[src/rtl/relu_maxpool2x2_pkg.sv]
// relu_maxpool2x2_pkg: shared widths and helpers for the Conv2d ReLU/max-pool stage
package relu_maxpool2x2_pkg;
  localparam int CONV_OUT_W = 36;
  localparam int PIX_W = 8;
  localparam int PIX_MAX = 255;
  function automatic logic [PIX_W-1:0] pix_max(input logic [PIX_W-1:0] a, input logic [PIX_W-1:0] b);
    return (a > b) ? a : b;
  endfunction
endpackage

[src/rtl/relu_maxpool2x2_if.sv]
// relu_maxpool2x2_if: conv-result input stream and pooled-pixel output stream
interface relu_maxpool2x2_if;
  import relu_maxpool2x2_pkg::*;
  logic clr;
  logic in_valid;
  logic [CONV_OUT_W-1:0] in_data;
  logic out_valid;
  logic [PIX_W-1:0] out_data;
  logic frame_done;
  modport master(output clr, in_valid, in_data, input out_valid, out_data, frame_done);
  modport slave(input clr, in_valid, in_data, output out_valid, out_data, frame_done);
endinterface

[src/rtl/relu_maxpool2x2_requant_relu.sv]
// requant_relu: arithmetic right shift, ReLU and unsigned 8-bit saturation
module requant_relu
  import relu_maxpool2x2_pkg::*;
#(
  parameter int SHIFT = 8
) (
  input  logic [CONV_OUT_W-1:0] in_data,
  output logic [PIX_W-1:0]      p
);
  logic signed [CONV_OUT_W-1:0] w_q;
  assign w_q = $signed(in_data) >>> SHIFT;
  assign p = w_q[CONV_OUT_W-1] ? '0 :
             (w_q > $signed(CONV_OUT_W'(PIX_MAX))) ? PIX_W'(PIX_MAX) : w_q[PIX_W-1:0];
endmodule

[src/rtl/relu_maxpool2x2.sv]
// relu_maxpool2x2: requantize + ReLU the conv stream, then 2x2 stride-2 max pool
module relu_maxpool2x2
  import relu_maxpool2x2_pkg::*;
#(
  parameter int IMG_W = 8,
  parameter int IMG_H = 8,
  parameter int SHIFT = 8
) (
  input logic clk,
  input logic rst,
  relu_maxpool2x2_if.slave s
);
  localparam int CW = $clog2(IMG_W);
  localparam int RW = $clog2(IMG_H);
  localparam int DEPTH = IMG_W / 2;
  localparam int IW = (DEPTH > 1) ? $clog2(DEPTH) : 1;
  localparam logic [CW-1:0] COL_LAST = CW'(IMG_W - 1);
  localparam logic [CW-1:0] COL_END = CW'(2 * DEPTH - 1);
  localparam logic [RW-1:0] ROW_LAST = RW'(IMG_H - 1);
  localparam logic [RW-1:0] ROW_END = RW'(2 * (IMG_H / 2) - 1);
  localparam bit ROW_ODD = (IMG_H % 2) == 1;
  logic [CW-1:0] r_col;
  logic [RW-1:0] r_row;
  logic [PIX_W-1:0] r_held;
  logic [PIX_W-1:0] r_buf [DEPTH];
  logic [PIX_W-1:0] r_out;
  logic r_valid;
  logic r_done;
  logic [PIX_W-1:0] w_p;
  logic [PIX_W-1:0] w_pair;
  logic [IW-1:0] w_idx;
  logic w_beat;
  logic w_row_drop;
  logic w_wr;
  logic w_emit;
  requant_relu #(.SHIFT(SHIFT)) u_requant (.in_data(s.in_data), .p(w_p));
  // odd columns are always inside a window; only a trailing odd row needs masking
  assign w_beat = s.in_valid & ~s.clr;
  assign w_row_drop = ROW_ODD && (r_row == ROW_LAST);
  assign w_pair = pix_max(r_held, w_p);
  assign w_idx = IW'(r_col >> 1);
  assign w_wr = w_beat & r_col[0] & ~r_row[0] & ~w_row_drop;
  assign w_emit = w_beat & r_col[0] & r_row[0];
  always_ff @(posedge clk or posedge rst) begin
    if (rst) begin
      r_col <= '0;
      r_row <= '0;
      r_held <= '0;
    end else if (s.clr) begin
      r_col <= '0;
      r_row <= '0;
      r_held <= '0;
    end else if (s.in_valid) begin
      if (!r_col[0]) r_held <= w_p;
      r_col <= (r_col == COL_LAST) ? '0 : r_col + 1'b1;
      if (r_col == COL_LAST) r_row <= (r_row == ROW_LAST) ? '0 : r_row + 1'b1;
    end
  end
  always_ff @(posedge clk or posedge rst) begin
    if (rst) begin
      r_valid <= 1'b0;
      r_done <= 1'b0;
      r_out <= '0;
    end else begin
      r_valid <= w_emit;
      r_done <= w_emit && (r_row == ROW_END) && (r_col == COL_END);
      if (w_emit) r_out <= pix_max(w_pair, r_buf[w_idx]);
    end
  end
  always_ff @(posedge clk) begin
    if (w_wr) r_buf[w_idx] <= w_pair;
  end
  assign s.out_valid = r_valid;
  assign s.out_data = r_out;
  assign s.frame_done = r_done;
endmodule
[src/flat_wrapper.sv]
// flat-port wrapper written by rule: the top's interface ports become plain ports
module relu_maxpool2x2_flat import relu_maxpool2x2_pkg::*;
#(
  parameter int IMG_W = 8,
  parameter int IMG_H = 8,
  parameter int SHIFT = 8
)
  (clk, rst, s_clr, s_in_valid, s_in_data, s_out_valid, s_out_data, s_frame_done);
  relu_maxpool2x2_if s_i ();
  input logic clk;
  input logic rst;
  input wire logic [$bits(s_i.clr)-1:0] s_clr;
  input wire logic [$bits(s_i.in_valid)-1:0] s_in_valid;
  input wire logic [$bits(s_i.in_data)-1:0] s_in_data;
  output wire logic [$bits(s_i.out_valid)-1:0] s_out_valid;
  output wire logic [$bits(s_i.out_data)-1:0] s_out_data;
  output wire logic [$bits(s_i.frame_done)-1:0] s_frame_done;
  assign s_i.clr = s_clr;
  assign s_i.in_valid = s_in_valid;
  assign s_i.in_data = s_in_data;
  assign s_out_valid = s_i.out_valid;
  assign s_out_data = s_i.out_data;
  assign s_frame_done = s_i.frame_done;
  relu_maxpool2x2 #(.IMG_W(IMG_W), .IMG_H(IMG_H), .SHIFT(SHIFT)) u_core (.clk(clk), .rst(rst), .s(s_i));
endmodule
[config.mk]
export PLATFORM = ihp-sg13g2
export DESIGN_NAME = relu_maxpool2x2_flat
export DESIGN_NICKNAME = d
export VERILOG_FILES = /design/src/rtl/relu_maxpool2x2_pkg.sv /design/src/rtl/relu_maxpool2x2_if.sv /design/src/rtl/relu_maxpool2x2_requant_relu.sv /design/src/rtl/relu_maxpool2x2.sv /design/src/flat_wrapper.sv
export SDC_FILE = /design/constraint.sdc
export NUM_CORES = 1
export LEC_CHECK = 0
export BUFFER_PORTS_ARGS = -buffer_cell sg13g2_buf_1
export CAP_MARGIN = 20
export CORE_ASPECT_RATIO = 0.9
export CORE_MARGIN = 22
export CORE_UTILIZATION = 55
export DETAILED_ROUTE_END_ITERATION = 8
export PLACE_DENSITY = 0.85
export SYNTH_ARGS = -nofsm -noshare
export SYNTH_HDL_FRONTEND = slang
export SYNTH_SLANG_ARGS = --single-unit
[constraint.sdc]
create_clock -name clk -period 2.6 [get_ports clk]
set_clock_uncertainty 0.1 [all_clocks]
set_input_delay 0.13 -clock clk [delete_from_list [all_inputs] [get_ports clk]]
set_output_delay 0.13 -clock clk [all_outputs]
set_load 0.03 [all_outputs]
==> flow_summary.yaml, run 1 <==
outcome:
  status: "completed"
logic_synthesis:
  synth_cell_types: 37
  postSynthAreaPerCell_sq_um: 15.20
  seq_area_frac_synth: 0.4066
  synth_area_leaders: "dfrbpq_1 41%, nor2_1 6.3%, a21oi_1 6.1%"
  ys_seq_elements: 56
  netlist_area_sq_um: 6748
  synth_top_cell_by_area: "dfrbpq_1"
  synth_warnings: 1
  synthCells: 444
  yosysTopAreaCellShare: 0.4066
timing:
  slew_headroom: 0.8366
  finalHoldViolCount: 0
  post-route-min-period_ns: 2.449
  drv_fanout: 0
  slew_viol_final: 0
  worstMarginPinSlew_ns: 0.4097
  finalSetupViolations: 0
  finalCritPeriodShare: 0.9419
  fmax_mhz: 408.3
  finalWorstSetupSlack_ns: 0.1510
  worst_hold_slack_ns: 0.03485
power_and_ir_drop:
  p_leak_nw: 304.4
  peakVddDrop_uv: 4402
  power_w: 0.002027
  power_density_nw_per_um2: 269.2
place:
  hpwl_um: 11240
  preCtsSetupSlack_ns: -0.1004
  portBuffers: 41
  globalplace.congestion: 0.4942
clocking:
  h-tree-depth: 3
  cts.sinks: 56
  clk_path_buf_depth: 2
  hold_buffers: 0
  clkTransAtPathRegs_ns: 0.05
  cts_tree: "built"
  clock_latency_ns: 0.24
  cts_root_buf: "buf_4"
  cts_buffers: 9
worst_setup_path:
  critPathArrivalTime_ns: 2.46
  crit_type: "in -> reg"
  startpoint_type: "primary input"
  path_max_fanout: 8
  required_ns: 2.61
  end_kind: "flop"
final_layout:
  syn2layout_area_growth_pct: 11.59
  num-fill-cells: 619
  drive_above_1_share: 0.06410
  antenna_cells: 0
  nNetsFinal: 588
  seq_area_sq_um: 2743
  multi_input_area_sq_um: 3591
  layout_commonest_cell: "buf_1"
  post-route-util: 0.6325
  mostFrequentLayoutCells: "88 x buf_1, 59 x nor2_1, 56 x dfrbpq_1"
job:
  max-cap-violations: 0
drt:
  ant_nets: 0
  wire_per_inst_um: 25.60
  drt_iter0_markers: 311
  drtPass1Iterations: 4
  drc: 0
  vias: 3571
  drt_wl_total_um: 13980
  vias_per_cell: 6.540
floorplanning:
  start_util: 0.5668
  core_area_sq_um: 11900
  dieArea_sq_um: 23970
  tapCellCount: 0
  ioPinCount: 50
  die_y_um: 149.1
  rows: 27
  dieWidth_um: 160.8
global_route:
  antenna_found_initial: 0
  grt_max_degree: 9
  first_global_vias: 3551
  grt_usage: 0.08038
  grt_overflow_total: 0
  grt_pass1_wl_um: 22270
hold_path:
  hold_class: "in -> reg"
==> worst paths after layout <==
check / startpoint / endpoint / slack [ns] / cells after the start
max: s_in_data[30] / u_core.s.out_data[6]$_DFFE_PP0P_ / 0.15 / 15
min: s_clr / u_core.r_col[0]$_DFFE_PP0P_ / 0.03 / 2
max reg2reg: u_core.r_held[4]$_DFFE_PP0P_ / u_core.s.out_data[6]$_DFFE_PP0P_ / 0.24 / 14
min reg2reg: u_core.r_row[2]$_DFFE_PP0P_ / u_core.s.frame_done$_DFF_PP0_ / 0.19 / 2
max in group asynchronous: rst / u_core.s.out_data[2]$_DFFE_PP0P_ / 1.77 / 4
min in group asynchronous: rst / u_core.r_col[0]$_DFFE_PP0P_ / 0.05 / 2
==> metrics by stage <==
step	setup TNS, ns	instance area [sq um]	cells
6_report	0	7530	546
5_1_grt	-0.08676	7530	546
4_1_cts	0	7457	538
3_5_place_dp	-0.5155	7327	529
3_3_place_gp	0	7327	529
2_1_floorplan	0	6973	475
==> where the power goes <==
group	internal (W)	switching, W	total (W)
clock	0.000128	0.000173	0.000301
sequential	0.00127	0.0000354	0.00130
combinational	0.000184	0.000240	0.000425
total	0.00158	0.000448	0.00203
==> cell type report <==
cell class,instances,area share
multi-input combinational,331,0.4769
sequential,56,0.3643
timing repair buffer,93,0.09229
tie,32,0.03084
inverter,25,0.01831
clock buffer,9,0.01735
==> sequential cells by signal, indices dropped and copies added (netlist names) <==
name,cells
u_core.s.out_valid,1
u_core.r_held,8
u_core.s.frame_done,1
u_core.s.out_data,8
u_core.r_buf,32
u_core.r_row,3
u_core.r_col,3
==> per-layer routing <==
| metal | GRT usage | wire [um] | vias up |
|---|---|---|---|
| Metal1 | - | - | 1801 |
| Metal2 | 0.2164 | 7230 | 1589 |
| Metal3 | 0.1136 | 5659 | 175 |
| Metal4 | 0.006238 | 1057 | 6 |
| Metal5 | 0 | 31 | - |
==> Yosys cell counts, drive strengths merged <==
master   n
xor2     2
o21ai   32
tiehi    1
a21o     6
nor2    60
nand2b  12
mux2    17
nor4    15
nand3   18
a21oi   45
or4     10
and3     4
nand4    6
mux4     8
nand2   36
buf     31
nor2b    6
and2     4
a22oi   10
nor3    18
or2      3
dfrbpq  56
and4     3
xnor2    8
a221oi   8
inv     25
==> what timing repair did <==
item,in CTS,in global routing
setup buffers,0,8
resized for setup,0,4
setup endpoints to repair,0,7
==> cell families (layout without fill, tap and decap cells) <==
kind of cell | after synthesis | count (layout) | synth area share
simple gates | 195 | 195 | 0.2694
compound gates | 101 | 101 | 0.1481
flops | 56 | 56 | 0.4066
buf+inv | 56 | 127 | 0.06131
mux | 25 | 25 | 0.09197
xor+xnor | 10 | 10 | 0.02151
other cells | 1 | 32 | 0.001076
==> critical path, stage by stage <==
cell and delay (ns):
buf_1 0.07, or4_1 0.32, nor3_1 0.14, a21oi_1 0.14
xnor2_1 0.14, and4_1 0.26, a22oi_1 0.18, buf_1 0.13
o21ai_1 0.11, o21ai_1 0.10, or4_1 0.24, mux2_2 0.19
buf_1 0.11, o21ai_1 0.11, nand3_1 0.09
(Power assumes the default switching activity.)
==> run 2, diff against run 1 <==
--- a/config.mk
+++ b/config.mk
@@ -7,11 +7,13 @@
 export LEC_CHECK = 0
 export BUFFER_PORTS_ARGS = -buffer_cell sg13g2_buf_1
 export CAP_MARGIN = 20
+export CELL_PAD_IN_SITES_DETAIL_PLACEMENT = 1
+export CELL_PAD_IN_SITES_GLOBAL_PLACEMENT = 1
 export CORE_ASPECT_RATIO = 0.9
 export CORE_MARGIN = 22
-export CORE_UTILIZATION = 55
+export CORE_UTILIZATION = 47
 export DETAILED_ROUTE_END_ITERATION = 8
-export PLACE_DENSITY = 0.85
+export PLACE_DENSITY = 0.91
 export SYNTH_ARGS = -nofsm -noshare
 export SYNTH_HDL_FRONTEND = slang
 export SYNTH_SLANG_ARGS = --single-unit
==> run 2 against run 1 <==
Compared with the run above: count of clock-buffer cells in the layout unchanged; combinational power increased by 3%; first-iteration DRC count decreased by 35%; register-to-register slack got worse by 0.07 ns; core utilization decreased by 8.6 points; clock power increased by 3%; maximum frequency increased by 0.26%; sequential power about the same; global-route usage increased by 0.077 points; wire length increased by 12%; largest power group unchanged.
==> flow_summary.yaml, run 2 (synthesized netlist as in run 1, its figures left out) <==
outcome:
  status: "completed"
clocking:
  cts_buffers: 9
  h-tree-depth: 3
  clk_path_buf_depth: 2
  cts_root_buf: "buf_4"
  cts_tree: "built"
  cts.sinks: 56
  clkTransAtPathRegs_ns: 0.05
  clock_latency_ns: 0.25
timing:
  slew_headroom: 0.7795
  rsz0062_at_grt: "yes"
  slew_viol_final: 0
  finalSetupTns_ns: 0
  finalHoldViolCount: 0
  fmax_mhz: 409.4
  finalSetupViolations: 0
  drv_fanout: 0
  finalWorstSetupSlack_ns: 0.1573
  worstMarginPinSlew_ns: 0.5530
  post-route-min-period_ns: 2.443
  finalCritPeriodShare: 0.9395
global_route:
  grt_pass1_wl_um: 24800
  antenna_found_initial: 0
  grt_usage: 0.08115
  grt_max_degree: 9
  first_global_vias: 3696
  grt_overflow_total: 0
job:
  max-cap-violations: 0
place:
  portBuffers: 41
  hpwl_um: 12860
  globalplace.congestion: 0.4907
  preCtsSetupSlack_ns: -0.06572
hold_path:
  hold_class: "in -> reg"
floorplanning:
  core_area_sq_um: 13790
  die_y_um: 157.7
  start_util: 0.4895
  ioPinCount: 50
  dieArea_sq_um: 26850
  rows: 29
  dieWidth_um: 170.3
  tapCellCount: 0
drt:
  dr_wl_metal4_um: 324
  drtPass1Iterations: 4
  wl_metal3_um: 6624
  vias: 3532
  ant_nets: 0
  drt_wl_total_um: 15700
  drt_iter0_markers: 203
  drc: 0
  wl_metal2_um: 8755
  vias_per_cell: 6.505
  wire_per_inst_um: 28.92
worst_setup_path:
  crit_type: "in -> reg"
  critPathArrivalTime_ns: 2.47
  required_ns: 2.63
  end_kind: "flop"
  path_max_fanout: 7
  startpoint_type: "primary input"
power_and_ir_drop:
  p_leak_nw: 358.1
  peakVddDrop_uv: 5838
  power_density_nw_per_um2: 272.5
final_layout:
  syn2layout_area_growth_pct: 11.62
  mostFrequentLayoutCells: "81 x buf_1, 58 x nor2_1, 54 x dfrbpq_1"
  layout_commonest_cell: "buf_1"
  largest_reg_flops: 32
  drive_above_1_share: 0.07366
  seq_area_sq_um: 2747
  top_register: "u_core.r_buf"
  multi_input_area_sq_um: 3593
  num-fill-cells: 1007
  nNetsFinal: 585
  antenna_cells: 0
## run 2: final cells by class
cell class                 count  area share
multi-input combinational    331      0.4770
sequential                    56      0.3647
timing repair buffer          90     0.09179
tie                           32     0.03084
inverter                      25     0.01831
clock buffer                   9     0.01735
## run 2: routing by layer
layer   vias up  share of wire  GRT usage
Metal5        -              0          0
Metal4        0          0.021          0
Metal3       79           0.42     0.1230
Metal2     1659           0.56     0.2131
Metal1     1794              -          -
## run 2: metrics by stage
| step | util | instances | total power [W] | hold WS (ns) | instance area (sq um) |
|---|---|---|---|---|---|
| after floorplan | - | 475 | 0.001626 | 0.1633 | 6973 |
| after global placement | 0.5336 | 531 | 0.001712 | 0.1777 | 7356 |
| after detailed placement | 0.5336 | 531 | 0.001739 | 0.1780 | 7356 |
| after CTS | 0.5442 | 541 | 0.002046 | 0.004457 | 7503 |
| after global routing | 0.5463 | 543 | 0.002127 | 0.005408 | 7532 |
| final | 0.5463 | 543 | 0.002052 | 0.01243 | 7532 |
## run 2: repair_timing
action                                 CTS  global route
setup endpoints to repair                0             7
hold buffers                             1             0
setup buffers                            0             2
resized for setup                        0             4
endpoints found under the hold margin    1             0
## run 2: power by group
part           internal, W  switching [W]
Sequential         0.00127      0.0000377
Combinational     0.000187       0.000251
Clock             0.000128       0.000182
Total              0.00158       0.000471
## run 2: critical path, cell delays in order
cell and delay, ns:
buf_1 0.06, nor4_2 0.16, and3_1 0.26, buf_2 0.15, a21o_1 0.18, a21oi_1 0.14
nand4_1 0.08, o21ai_1 0.11, buf_2 0.13, buf_1 0.10, a221oi_1 0.20, a221oi_1 0.09
a221oi_1 0.22, nor2b_2 0.11, buf_2 0.10, or4_1 0.19, nand3_1 0.05
## run 2: path summary, 6_finish.rpt
| kind | startpoint | end | slack (ns) | cells past startpoint |
|---|---|---|---|---|
| worst min-delay path | s_clr | u_core.r_col[0]$_DFFE_PP0P_ | 0.01 | 2 |
| worst max register to register | u_core.r_held[1]$_DFFE_PP0P_ | u_core.s.out_data[6]$_DFFE_PP0P_ | 0.17 | 14 |
| worst max-delay path | s_in_data[22] | u_core.s.out_data[6]$_DFFE_PP0P_ | 0.16 | 17 |
| min in group asynchronous | rst | u_core.r_col[0]$_DFFE_PP0P_ | 0.37 | 3 |
| max in group asynchronous | rst | u_core.s.out_data[0]$_DFFE_PP0P_ | 1.43 | 5 |
| worst min register to register | u_core.r_row[2]$_DFFE_PP0P_ | u_core.s.frame_done$_DFF_PP0_ | 0.19 | 2 |
